--- src/rtl/fetch_pkg.sv ---
// Shared constants and the fetch-queue entry type for the instruction fetch stage.
package fetch_pkg;

  localparam int PC_W      = 27;
  localparam int INST_W    = 32;
  localparam int ADDR_W    = PC_W - 2;
  localparam int FQ_DEPTH  = 4;
  localparam int MAX_OUTST = 2;
  localparam int QCNT_W    = $clog2(FQ_DEPTH + 1);
  localparam int OUTST_W   = $clog2(MAX_OUTST + 1);

  localparam logic [INST_W-1:0] NOP_INST = 32'h0;
  localparam logic [PC_W-1:0]   RESET_PC = 27'h0;

  typedef struct packed {
    logic [PC_W-1:0]   pc;
    logic [INST_W-1:0] inst;
  } fq_entry_t;

endpackage

--- src/rtl/fetch_queue.sv ---
// Small synchronous FIFO with clear; used for fetched entries and for issued addresses.
module fetch_queue #(
  parameter  int W     = 8,
  parameter  int DEPTH = 4,
  localparam int CNT_W = $clog2(DEPTH + 1),
  localparam int PTR_W = (DEPTH > 1) ? $clog2(DEPTH) : 1
) (
  input  logic             clk,
  input  logic             rst,
  input  logic             clear,
  input  logic             push,
  input  logic [W-1:0]     din,
  input  logic             pop,
  output logic [W-1:0]     dout,
  output logic [CNT_W-1:0] count,
  output logic             full,
  output logic             empty
);

  logic [W-1:0]     r_mem [DEPTH];
  logic [PTR_W-1:0] r_wr_ptr;
  logic [PTR_W-1:0] r_rd_ptr;
  logic [CNT_W-1:0] r_count;
  logic             w_do_push;
  logic             w_do_pop;

  assign full      = (r_count == CNT_W'(DEPTH));
  assign empty     = (r_count == '0);
  assign count     = r_count;
  assign dout      = r_mem[r_rd_ptr];
  assign w_do_push = push && !full;
  assign w_do_pop  = pop && !empty;

  // NOTE: state registers use non-blocking assignments so every flop samples pre-edge values.
  always_ff @(posedge clk) begin
    if (rst || clear) begin
      r_wr_ptr <= '0;
      r_rd_ptr <= '0;
      r_count  <= '0;
    end else begin
      if (w_do_push)
        r_wr_ptr <= (r_wr_ptr == PTR_W'(DEPTH - 1)) ? '0 : r_wr_ptr + 1'b1;
      if (w_do_pop)
        r_rd_ptr <= (r_rd_ptr == PTR_W'(DEPTH - 1)) ? '0 : r_rd_ptr + 1'b1;
      case ({w_do_push, w_do_pop})
        2'b10:   r_count <= r_count + 1'b1;
        2'b01:   r_count <= r_count - 1'b1;
        default: r_count <= r_count;
      endcase
      assert (!(push && full));
    end
  end

  // NOTE: storage is not reset; the pointers and count alone define which entries are live.
  always_ff @(posedge clk) begin
    if (w_do_push)
      r_mem[r_wr_ptr] <= din;
  end

endmodule

--- src/rtl/fetch.sv ---
// Instruction fetch stage: credit-limited memory requests, in-order response queue,
// registered output to decode, and flush with kill of stale in-flight responses.
module fetch
  import fetch_pkg::*;
(
  input  logic              clk,
  input  logic              rst,
  input  logic              n_stall,
  input  logic              dec_nstall,
  input  logic              flush,
  input  logic [PC_W-1:0]   redirect_pc,
  output logic              imem_req,
  output logic [ADDR_W-1:0] imem_addr,
  input  logic              imem_valid,
  input  logic [INST_W-1:0] imem_data,
  output logic [INST_W-1:0] inst,
  output logic [PC_W-1:0]   pc,
  output logic              inst_valid
);

  logic [PC_W-1:0]    r_fetch_pc;
  logic [OUTST_W-1:0] r_outst;
  logic [OUTST_W-1:0] r_kill;
  logic [INST_W-1:0]  r_inst;
  logic [PC_W-1:0]    r_pc;
  logic               r_inst_valid;

  logic               w_consume;
  logic               w_resp;
  logic               w_kill_resp;
  logic               w_accept;
  logic               w_load;
  logic               w_q_pop;
  logic [QCNT_W:0]    w_inflight;
  logic [QCNT_W-1:0]  w_q_count;
  logic               w_q_full;
  logic               w_q_empty;
  fq_entry_t          w_q_din;
  fq_entry_t          w_q_head;
  logic [PC_W-1:0]    w_af_head;
  logic [OUTST_W-1:0] w_af_count;
  logic               w_af_full;
  logic               w_af_empty;

  assign w_consume   = n_stall && dec_nstall;
  // A response only counts when something is in flight; leftovers from before a reset are ignored.
  assign w_resp      = imem_valid && (r_outst != '0);
  assign w_kill_resp = w_resp && (r_kill != '0);
  assign w_accept    = w_resp && (r_kill == '0) && !flush && !rst;
  assign w_inflight  = {1'b0, w_q_count} + (QCNT_W + 1)'(r_outst);

  assign imem_req  = !rst && !flush && (w_inflight < (QCNT_W + 1)'(FQ_DEPTH))
                     && (r_outst < OUTST_W'(MAX_OUTST));
  assign imem_addr = r_fetch_pc[PC_W-1:2];

  assign w_load  = !r_inst_valid || w_consume;
  assign w_q_pop = w_load && !w_q_empty && !flush && !rst;
  assign w_q_din = '{pc: w_af_head, inst: imem_data};

  fetch_queue #(.W(PC_W), .DEPTH(MAX_OUTST)) u_addr_fifo (
    .clk   (clk),
    .rst   (rst),
    .clear (flush),
    .push  (imem_req),
    .din   (r_fetch_pc),
    .pop   (w_accept),
    .dout  (w_af_head),
    .count (w_af_count),
    .full  (w_af_full),
    .empty (w_af_empty)
  );

  fetch_queue #(.W($bits(fq_entry_t)), .DEPTH(FQ_DEPTH)) u_entry_fifo (
    .clk   (clk),
    .rst   (rst),
    .clear (flush),
    .push  (w_accept),
    .din   (w_q_din),
    .pop   (w_q_pop),
    .dout  (w_q_head),
    .count (w_q_count),
    .full  (w_q_full),
    .empty (w_q_empty)
  );

  always_ff @(posedge clk) begin
    if (rst) begin
      r_fetch_pc   <= RESET_PC;
      r_outst      <= '0;
      r_kill       <= '0;
      r_inst       <= NOP_INST;
      r_pc         <= '0;
      r_inst_valid <= 1'b0;
    end else if (flush) begin
      r_fetch_pc   <= {redirect_pc[PC_W-1:2], 2'b00};
      // Everything still in flight after this edge belongs to the old path.
      r_outst      <= r_outst - OUTST_W'(w_resp);
      r_kill       <= r_outst - OUTST_W'(w_resp);
      r_inst       <= NOP_INST;
      r_pc         <= '0;
      r_inst_valid <= 1'b0;
    end else begin
      if (imem_req)
        r_fetch_pc <= r_fetch_pc + PC_W'(4);
      case ({imem_req, w_resp})
        2'b10:   r_outst <= r_outst + 1'b1;
        2'b01:   r_outst <= r_outst - 1'b1;
        default: r_outst <= r_outst;
      endcase
      if (w_kill_resp)
        r_kill <= r_kill - 1'b1;
      if (w_load) begin
        if (!w_q_empty) begin
          r_inst       <= w_q_head.inst;
          r_pc         <= w_q_head.pc;
          r_inst_valid <= 1'b1;
        end else begin
          r_inst       <= NOP_INST;
          r_pc         <= '0;
          r_inst_valid <= 1'b0;
        end
      end
    end
  end

  assign inst       = r_inst;
  assign pc         = r_pc;
  assign inst_valid = r_inst_valid;

endmodule
--- config.mk ---
export PLATFORM = asap7
export DESIGN_NAME = fetch
export DESIGN_NICKNAME = d
export VERILOG_FILES = /design/src/rtl/fetch_pkg.sv /design/src/rtl/fetch_queue.sv /design/src/rtl/fetch.sv
export SDC_FILE = /design/constraint.sdc
export NUM_CORES = 1
export LEC_CHECK = 0
export ABC_AREA = 1
export BUFFER_PORTS_ARGS = -buffer_cell BUFx2_ASAP7_75t_R
export CAP_MARGIN = 20
export CORE_MARGIN = 1
export CORE_UTILIZATION = 45
export CORNER = WC
export CTS_BUF_LIST = BUFx4_ASAP7_75t_R
export DETAILED_ROUTE_END_ITERATION = 10
export PLACE_DENSITY = 0.71
export SYNTH_ARGS = -nofsm -noshare
export SYNTH_HDL_FRONTEND = slang
export SYNTH_SLANG_ARGS = --single-unit
--- constraint.sdc ---
# times in ps, capacitances in fF
create_clock -name clk -period 1050 [get_ports clk]
set_input_delay 210 -clock clk [delete_from_list [all_inputs] [get_ports clk]]
set_output_delay 210 -clock clk [all_outputs]
set_load 10 [all_outputs]
==> results of run 1 <==
==> cell type report <==
type | count | area (um^2)
repair buffers | 170 | 13.0
multi-input cells | 1281 | 121
clock buffers | 102 | 10.4
clock inverters | 7 | 0.452
well taps | 174 | 5.07
inverters | 170 | 7.58
tie cells | 2 | 0.0875
flip-flops and latches | 379 | 111
fillers | 2780 | 286
==> worst register-to-register path, delay by kind of cell, from the launching register on <==
family | cells | stage delay (ps)
and+or+nand+nor | 3 | 237
buffers and inverters | 3 | 197
DFF | 1 | 113
AOI/OAI and AO/OA | 2 | 86
==> report_power, final <==
group	switching (W)	internal [W]	total [W]
Clock	0.000117	0.000136	0.000253
Combinational	0.0000620	0.0000711	0.000135
Sequential	0.0000277	0.000407	0.000436
==> per-layer routing <==
metal	part of all wire, %	track usage (%)	vias to the layer above	wire (um)
M1	-	-	6616	-
M2	43	20.9	8782	2000
M3	46	16.4	728	2150
M4	8.1	2.15	158	378
M5	3.5	2.63	0	165
M6	0	0	0	0
M7	0	0	-	0
==> logic make-up after synthesis <==
group                     Yosys count  share of synthesized area, %
AOI/OAI and AO/OA                 643                          25.2
and+or+nand+nor                   630                          22.5
DFF                               379                          43.9
buffers and inverters             308                          7.93
xor gates and xnor gates            8                         0.509
other                               1                        0.0174
==> flip-flops by register name, summed over array words and instances, names as in the netlist, named ones only <==
signal                 count
inst                      32
inst_valid                 1
pc                        25
r_fetch_pc                25
r_kill                     2
r_outst                    2
u_addr_fifo.count          2
u_addr_fifo.r_mem         50
u_addr_fifo.r_rd_ptr       1
u_addr_fifo.r_wr_ptr       1
u_entry_fifo.count         3
u_entry_fifo.r_mem       228
u_entry_fifo.r_rd_ptr      2
u_entry_fifo.r_wr_ptr      2
==> worst paths after layout <==
path	depth (start not counted)	startpoint	endpoint	slack, ps
min	1	u_entry_fifo.r_mem[0][14]$_DFFE_PP_	u_entry_fifo.r_mem[0][14]$_DFFE_PP_	77
max reg2reg	8	r_outst[1]$_SDFFE_PP0P_	u_entry_fifo.r_mem[0][10]$_DFFE_PP_	389
max	5	u_entry_fifo.count[0]$_SDFFE_PP0P_	imem_req	242
min reg2reg	1	u_entry_fifo.r_mem[0][14]$_DFFE_PP_	u_entry_fifo.r_mem[0][14]$_DFFE_PP_	77
==> stage by stage <==
stage / power, W / worst slack, ps / instance area, um^2 / utilization [%]
floorplan: 0.000567 / 401 / 252 / -
global placement: 0.000581 / 266 / 258 / 46.5
detailed placement: 0.000584 / 264 / 258 / 46.5
CTS: 0.000829 / 230 / 269 / 48.4
global route: 0.000850 / 204 / 269 / 48.4
finish: 0.000824 / 242 / 269 / 48.4
==> layout by cell type (no fill, tap or decap) <==
| master | n |
|---|---|
| AO21x1 | 380 |
| NOR2x2 | 4 |
| AND2x2 | 12 |
| BUFx3 | 5 |
| DFFHQNx3 | 1 |
| OR2x2 | 3 |
| INVx2 | 9 |
| AO32x1 | 21 |
| DFFHQNx2 | 2 |
| XNOR2x2 | 1 |
| AND4x1 | 1 |
| INVx3 | 1 |
| AO21x2 | 10 |
| OR3x1 | 44 |
| BUFx2 | 153 |
| BUFx6f | 2 |
| OAI21x1 | 18 |
| XOR2x2 | 7 |
| BUFx4 | 102 |
| INVx1 | 164 |
| NAND2x2 | 2 |
| NAND3x1 | 11 |
| OA211x2 | 1 |
| BUFx5 | 10 |
| INVx4 | 3 |
| AND3x1 | 11 |
| OA21x2 | 73 |
| DFFHQNx1 | 376 |
| NOR2x1 | 295 |
| NAND3x2 | 1 |
| AOI21x1 | 118 |
| NOR3x2 | 1 |
| AOI22x1 | 21 |
| TIELOx1 | 2 |
| AO22x1 | 1 |
| NAND2x1 | 245 |
==> run summary, run 1 <==
Status = completed
Initial Util = 45.4%
Ports = 151
RSZ-0062 raised after global routing = no
Commonest cells post-synth = 380 x AO21x1, 379 x DFFHQNx1, 295 x NOR2x1
DRC = 0
Hold/Removal Path Class = reg -> reg
Synth Flop Type = DFFHQNx1
Max transition margin = 11.2%
Cells after Synth = 1969
Vias post-DR = 16284
Clk sink count = 379
Worst EP arrival = 598 ps
Final period util = 77.0%
Critical setup path kind = reg -> out
CTS HTree Levels = 3
TritonRoute pass-1 iters = 4
MaxCap Viol Count = 0
Count leader, synth = AO21x1
Area of the die = 658 um^2
Height of the die = 25.7 um
GRT Util Overall = 8.58%
Std cell rows = 87
Largest delay share family, worst path = buffers and inverters
Worst-Skew Late Latency = 149 ps
Post-route ant nets = 0
Yosys warning total = 1
CTS tree = done
Leakage power = 3260 nW
Sequential share of the synthesized area = 43.9%
Hold Buf Count CTS = 0
Placed Cells = 2176
Dominant cells by area after synthesis = DFFHQNx1 44%, AO21x1 13%, NOR2x1 10%
Setup Skew = 13.5 ps
Fin nets = 2138
Wire length of the first global-routing pass = 7550 um
Die W = 25.7 um
Sum Neg Setup Slack = 0 ps
Actual slew at the worst max-slew pin = 284 ps
Setup Viol. Count Final = 0
Layout overhead on the synthesized area = 6.63%
CP Data Required Time = 840 ps
Crit-path max FO = 19
CP Launch Type = flip-flop
TritonCTS Buffers = 69
Crit path largest cell delay = 106 ps
Power Dens Cells = 3070 nW/um^2
RePlAce Congestion = 0.543
Avg Inst Size Synth = 0.128 um^2
Fmax = 1.24 GHz
Hold WS = 77.2 ps
CTS Buffer Depth = 3
Largest area contributor in the netlist = DFFHQNx1
Core area = 554 um^2
DRT iter0 DRCs = 282
Critical Path, Cell by Cell = NOR2x1 -> AND2x2 -> NOR2x2 -> BUFx2 -> BUFx2
Post-DP HPWL = 2990 um
Antenna diode count = 0
Total global routing overflow = 0
CP bufs+invs = 2
Largest net degree at the start of global routing = 77
CP max-delay cell = DFFHQNx1
PostCTS Resize Cnt = 0
Post-synth top area share = 43.9%
Most frequent CP cell = BUFx2
Post-synth cell types = 32
Routed wire length = 4690 um
Endpoint class of the critical path = output port
Vias per cell = 7.13
IO Port Bufs = 146
Peak VDD IR = 910 uV
Final std cells w/o fill = 2285
Post-CTS Setup Bufs = 0
Vias in the first global route = 15470
WL per Instance = 2.05 um
Hold Vio Cnt, Final = 0
Clock Tree Root = BUFx4
Worst-path clk slew = 27 ps
Async SR Flop Fraction = 0%
Max Slew Vio Count = 0
Mapped Area = 252 um^2
Share of layout cells above drive strength 1 = 19.1%
Seq cells post-synth = 379
Min cycle time layout = 808 ps
Power figures use the tool's default switching activity.
==> run 2, diff against run 1 <==
- ABC_AREA: 1 -> 0
- PLACE_DENSITY: 0.71 -> 0.73
- clock period: 1050 -> 740 ps (I/O delays scaled with it)
==> run 2 against run 1 <==
Sequential power is 38% higher. Utilization is 0.59 points lower. Non-clock buffer count grew 12. Routed wire length is 1.9% higher. Critical path type unchanged. Highest routed layer unchanged.
==> run summary, run 2 <==
Largest net degree at the start of global routing = 94 (+22%)
Routed wire length = 4780 um (+1.9%)
Power Dens Cells = 4370 nW/um^2 (+42%)
DRC = 0 (unchanged)
Std cell rows = 87 (unchanged)
Fin nets = 2102 (-1.7%)
Multi-input gate area = 115 um^2 (-5.4%)
Hold/Removal Path Class = in -> reg
IO Port Bufs = 146 (unchanged)
Initial Util = 45.3% (-0.11 points)
Synth Flop Type = DFFHQNx1
Layout overhead on the synthesized area = 5.59%
Count leader, synth = DFFHQNx1
Hold Buf Count CTS = 0 (unchanged)
MaxCap Viol Count = 0 (unchanged)
Core area = 554 um^2 (unchanged)
Clk sink count = 379 (unchanged)
Vias post-DR = 16547 (+1.6%)
Dominant cells by area after synthesis = DFFHQNx1 44%, AO21x1 10%, NOR2x1 8.5%
Sum Neg Setup Slack = 0 ps (unchanged)
Antenna diode count = 0 (unchanged)
Mapped Area = 251 um^2 (-0.25%)
RePlAce Congestion = 0.545 (+0.41%)
Setup Viol. Count Final = 0 (unchanged)
CTS tree = done
Hold endpoint = r_fetch_pc[9]$_SDFFE_PP0P_
Hold Path Origin = redirect_pc[9]
CP Data Required Time = 592 ps (-248 ps)
Clock Tree Root = BUFx4
Area of the die = 657 um^2 (-0.23%)
Reg-to-reg endpoint = r_fetch_pc[7]$_SDFFE_PP0P_
PostCTS Resize Cnt = 0 (unchanged)
Sequential share of the synthesized area = 44.0% (+0.11 points)
Worst-path clk slew = 29 ps (+2 ps)
WL per Instance = 2.11 um (+3.0%)
Most frequent cells in the layout = 376 x DFFHQNx1, 288 x AO21x1, 243 x NOR2x1
Worst EP arrival = 485 ps (-113 ps)
Peak VDD IR = 1110 uV (+22%)
Post-synth cell types = 34 (+6.3%)
Share of layout cells above drive strength 1 = 30.2% (+11 points)
Post-synth top area share = 44.0% (+0.11 points)
Min cycle time layout = 633 ps
Leakage power = 3340 nW (+2.4%)
Wire length of the first global-routing pass = 7550 um (+0.12%)
RSZ-0062 raised after global routing = no
Post-DP HPWL = 3040 um (+1.5%)
Hold Vio Cnt, Final = 0 (unchanged)
GRT Util Overall = 8.79% (+0.21 points)
Yosys warning total = 1 (unchanged)
Largest area contributor in the netlist = DFFHQNx1
Final Power = 0.00116 W (+41%)
Avg Inst Size Synth = 0.126 um^2 (-1.2%)
R2R cell count = 7 (-1)
Vias in the first global route = 15453 (-0.11%)
Async SR Flop Fraction = 0% (unchanged)
Seq cells post-synth = 379 (unchanged)
Hold path depth = 3 (+2)
CTS HTree Levels = 3 (unchanged)
Commonest cells post-synth = 379 x DFFHQNx1, 288 x AO21x1, 243 x NOR2x1
Vias per cell = 7.32 (+2.7%)
Max transition margin = 17.1% (+6.0 points)
Ports = 151 (unchanged)
Die W = 25.6 um (-0.12%)
Endpoint class of the critical path = output port
Filler instances = 2696 (-3.0%)
Reg2reg start = r_outst[0]$_SDFFE_PP0P_
Number of flip-flops in the largest register = 228 (unchanged)
DRT iter0 DRCs = 364 (+29%)
Actual slew at the worst max-slew pin = 265 ps (-19.1 ps)
Status = completed
Setup Skew = 12.2 ps (-1.34 ps)
Top register by number of flip-flops = u_entry_fifo.r_mem
Critical setup path kind = reg -> out
Total global routing overflow = 0 (unchanged)
Post-CTS Setup Bufs = 0 (unchanged)
Max Slew Vio Count = 0 (unchanged)
Post-route ant nets = 0 (unchanged)
Cells after Synth = 1988 (+0.96%)
CTS Buffer Depth = 3 (unchanged)
CP Launch Type = flip-flop
Crit-path max FO = 8 (-11)
TritonCTS Buffers = 69 (unchanged)
Worst-Skew Late Latency = 152 ps (+4 ps)
Reg2reg setup slack = 195 ps (-194 ps)
Height of the die = 25.6 um (-0.12%)
Reg area = 111 um^2 (about the same)
Final period util = 85.6%
Commonest non-fill, non-tap cell in the layout = DFFHQNx1
TritonRoute pass-1 iters = 4 (unchanged)
Fmax = 1.58 GHz
run 2: cell count changes after synthesis, moves of 37 or more:
cell,change
BUFx2,+71
AND2x2,+49
OR2x2,+44
NAND2x1,-98
AOI21x1,-73
AO21x1,-92
NOR2x1,-52
OA211x2,+82
OA21x2,+47
INVx1,+37
run 2: cell type report:
cell class                      instances  area share, %
Inverter                              205           3.41
Timing Repair Buffer                  182           5.32
Clock buffer                          102           3.92
Clock inverter                         18          0.434
Tie cell                                2         0.0330
Tap cell                              174           1.91
Sequential cell                       379           41.7
Multi-Input combinational cell       1198           43.3
run 2: critical path, stage by stage, from the launching register on:
cell and delay [ps]:
DFFHQNx1 128, NOR3x1 50, OR3x1 59, INVx2 29, BUFx2 66
run 2: worst max-delay path by stage:
stage	startpoint	to	slack, ps	cells after the start
global placement	rst	u_entry_fifo.r_mem[0][6]$_DFFE_PP_	118	7
CTS	r_outst[0]$_SDFFE_PP0P_	imem_req	102	4
floorplan	rst	imem_req	167	6
global route	r_outst[0]$_SDFFE_PP0P_	imem_req	80	4
detailed placement	flush	u_entry_fifo.r_mem[0][4]$_DFFE_PP_	113	7
finish	r_outst[0]$_SDFFE_PP0P_	imem_req	107	4
run 2: kinds of logic after synthesis:
group	share of synthesized area, %
AO/OA/AOI/OAI	25.7
AND/OR/NAND/NOR	19.6
buffers and inverters	10.3
flip-flops	44.0
XOR/XNOR	0.447
other	0.0174
run 2: power by group:
group          switching (W)  internal [W]  total (W)
clock               0.000174      0.000197   0.000371
combinational      0.0000800      0.000105   0.000187
sequential         0.0000392      0.000562   0.000602
total               0.000293      0.000863    0.00116
run 2: stage by stage:
step / setup slack, ps / cell area (um^2) / instances / utilization (%) / hold slack (ps)
floorplan: 167 / 251 / 1989 / - / 79.0
global placement: 118 / 254 / 2140 / 45.8 / 80.7
detailed placement: 113 / 254 / 2140 / 45.8 / 81.6
CTS: 102 / 265 / 2260 / 47.8 / 20.7
global route: 80.4 / 265 / 2260 / 47.8 / 13.2
finish: 107 / 265 / 2260 / 47.8 / 27.3
run 2: per-layer routing:
layer | vias up | GRT usage, % | routed length, um
M7 | - | 0 | 0
M6 | 0 | 0 | 0
M5 | 0 | 1.96 | 133
M4 | 157 | 2.97 | 460
M3 | 824 | 17.6 | 2270
M2 | 8952 | 20.3 | 1910
M1 | 6614 | - | -
==> run 3, diff against run 2 <==
- SYNTH_HIERARCHICAL: unset -> 1
- SYNTH_MINIMUM_KEEP_SIZE: unset -> 0
==> run 3 against run 2 <==
Utilization grew 0.21 points. Register-to-register slack got worse by 9 ps. Non-clock buffer count increased by 3. Final cell count up 7.0%. Hold slack improved by 0.67 ps. Sequential share of layout area fell by 0.52 points. Sequential cell count grew 14. Setup slack lost 71 ps.
==> run summary, run 3 <==
Crit-path max FO = 11 (+3)
Fin nets = 2262 (+7.6%)
Setup Viol. Count Final = 0 (unchanged)
Vias in the first global route = 16184 (+4.7%)
Layout overhead on the synthesized area = 5.99%
IO Port Bufs = 148 (+1.4%)
Max transition margin = 16.4% (-0.78 points)
Setup Skew = 10.2 ps (-1.96 ps)
Hold Vio Cnt, Final = 0 (unchanged)
Number of flip-flops in the largest register = 236 (+3.5%)
Worst-path clk slew = 27 ps (-2 ps)
RSZ-0062 raised after global routing = no
Area of the die = 685 um^2 (+4.3%)
Clock Tree Root = BUFx4
Commonest non-fill, non-tap cell in the layout = DFFHQNx1
Mapped Area = 263 um^2 (+4.7%)
Worst setup path startpoint = u_entry_fifo/count[1]$_SDFFE_PP0P_
Peak VDD IR = 1200 uV (+8.2%)
Reg-to-reg endpoint = u_entry_fifo/r_mem[3][8]$_DFFE_PP_
Largest net degree at the start of global routing = 91 (-3.2%)
Fmax = 1.42 GHz (-10%)
Min setup slack post-route = 35.8 ps (-70.8 ps)
Final period util = 95.2% (+9.6 points)
Sum Neg Setup Slack = 0 ps (unchanged)
CTS tree = done
Std cell rows = 89 (+2.3%)
Reg2reg start = r_outst[1]$_SDFFE_PP0P_
RePlAce Congestion = 0.547 (+0.48%)
Post-Place Setup Slack = 103 ps (-9.92 ps)
Hold Path Origin = redirect_pc[2]
Most frequent cells in the layout = 386 x DFFHQNx1, 312 x INVx1, 292 x AO21x1
Endpoint class of the critical path = output port
DRT iter0 DRCs = 359 (-1.4%)
Power Dens Cells = 4230 nW/um^2 (-3.2%)
Initial Util = 45.3% (about the same)
Yosys warning total = 34 (+33)
TritonRoute pass-1 iters = 4 (unchanged)
Vias per cell = 7.31 (-0.23%)
Height of the die = 26.2 um (+2.1%)
Post-DP HPWL = 3230 um (+6.1%)
DRC = 0 (unchanged)
Status = completed
Clk sink count = 393 (+3.7%)
WL per Instance = 2.17 um (+2.5%)
Post-route ant nets = 0 (unchanged)
TritonCTS Buffers = 72 (+4.3%)
CP Launch Type = flip-flop
Total global routing overflow = 0 (unchanged)
Min cycle time layout = 704 ps (+70.8 ps)
Leakage power = 3520 nW (+5.3%)
Critical setup path kind = reg -> out
Hold path depth = 3 (unchanged)
Hold endpoint = r_fetch_pc[2]$_SDFFE_PP0P_
Filler instances = 2950 (+9.4%)
MaxCap Viol Count = 0 (unchanged)
Actual slew at the worst max-slew pin = 268 ps (+2.51 ps)
GRT Util Overall = 9.15% (+0.36 points)
Die W = 26.2 um (+2.1%)
Worst-Skew Late Latency = 152 ps (about the same)
Avg Inst Size Synth = 0.125 um^2 (-0.70%)
Core area = 580 um^2 (+4.6%)
Max Slew Vio Count = 0 (unchanged)
Worst EP arrival = 556 ps (+71 ps)
CP Data Required Time = 592 ps (about the same)
Ports = 151 (unchanged)
Hold/Removal Path Class = in -> reg
Hold Buf Count CTS = 0 (unchanged)
Share of layout cells above drive strength 1 = 26.7% (-3.4 points)
Routed wire length = 5240 um (+9.7%)
Cells after Synth = 2096 (+5.4%)
Antenna diode count = 0 (unchanged)
Final Power = 0.00118 W (+1.7%)
Wire length of the first global-routing pass = 8130 um (+7.6%)
CTS Buffer Depth = 3 (unchanged)
R2R cell count = 7 (unchanged)
Vias post-DR = 17671 (+6.8%)
Top register by number of flip-flops = u_entry_fifo/r_mem
Reg2reg setup slack = 186 ps (-9 ps)
CTS HTree Levels = 3 (unchanged)
-- run 3: cell type report --
| cell class | count | area, um^2 | share of cell area, % |
|---|---|---|---|
| Tie cell | 4 | 0.175 | 0.0628 |
| Timing Repair Buffer | 185 | 14.6 | 5.23 |
| Clock buffer | 105 | 10.7 | 3.84 |
| Inverter | 314 | 13.8 | 4.95 |
| Clock inverter | 13 | 0.846 | 0.303 |
| Tap cell | 178 | 5.19 | 1.86 |
| Multi-Input combinational cell | 1227 | 119 | 42.6 |
| Sequential cell | 393 | 115 | 41.2 |
-- run 3: worst max path at each step --
stage,cells past startpoint,to
floorplan,11,u_addr_fifo/r_mem[1][23]$_DFFE_PP_
global placement,8,u_entry_fifo/r_mem[3][4]$_DFFE_PP_
detailed placement,8,u_entry_fifo/r_mem[3][8]$_DFFE_PP_
CTS,7,imem_req
global route,6,imem_req
finish,6,imem_req
-- run 3: power breakdown --
group          switching [W]  leakage (nW)  internal (W)
clock               0.000178           185      0.000201
combinational      0.0000736          2220      0.000119
sequential         0.0000350          1110      0.000569
total               0.000287          3520      0.000889
-- run 3: timing repair --
action | CTS | global route
endpoints found under the hold margin | 0 | 0
gates resized for setup | 2 | 2
setup buffers | 0 | 2
setup endpoints to repair | 1 | 1
-- run 3: metal layers --
metal	vias up	global-route usage, %	routed length [um]
M7	-	0	0
M6	0	0	0
M5	0	1.98	120
M4	157	2.90	610
M3	1036	17.7	2420
M2	9375	22.2	2100
M1	7103	-	-
-- run 3: critical path, stage by stage (launching register included) --
cell and delay (ps):
DFFHQNx2 113, INVx1 50, NAND3x2 65, NAND2x1 28
INVx1 31, BUFx2 56, BUFx3 59
-- run 3: per-stage QoR --
step	hold WS, ps	util (%)	std cells	cell area [um^2]
3_3_place_gp	94.5	46.0	2299	267
5_1_grt	11.1	48.1	2419	279
2_1_floorplan	94.6	-	2099	263
6_report	27.9	48.1	2419	279
3_5_place_dp	95.1	46.0	2299	267
4_1_cts	18.1	48.0	2417	279
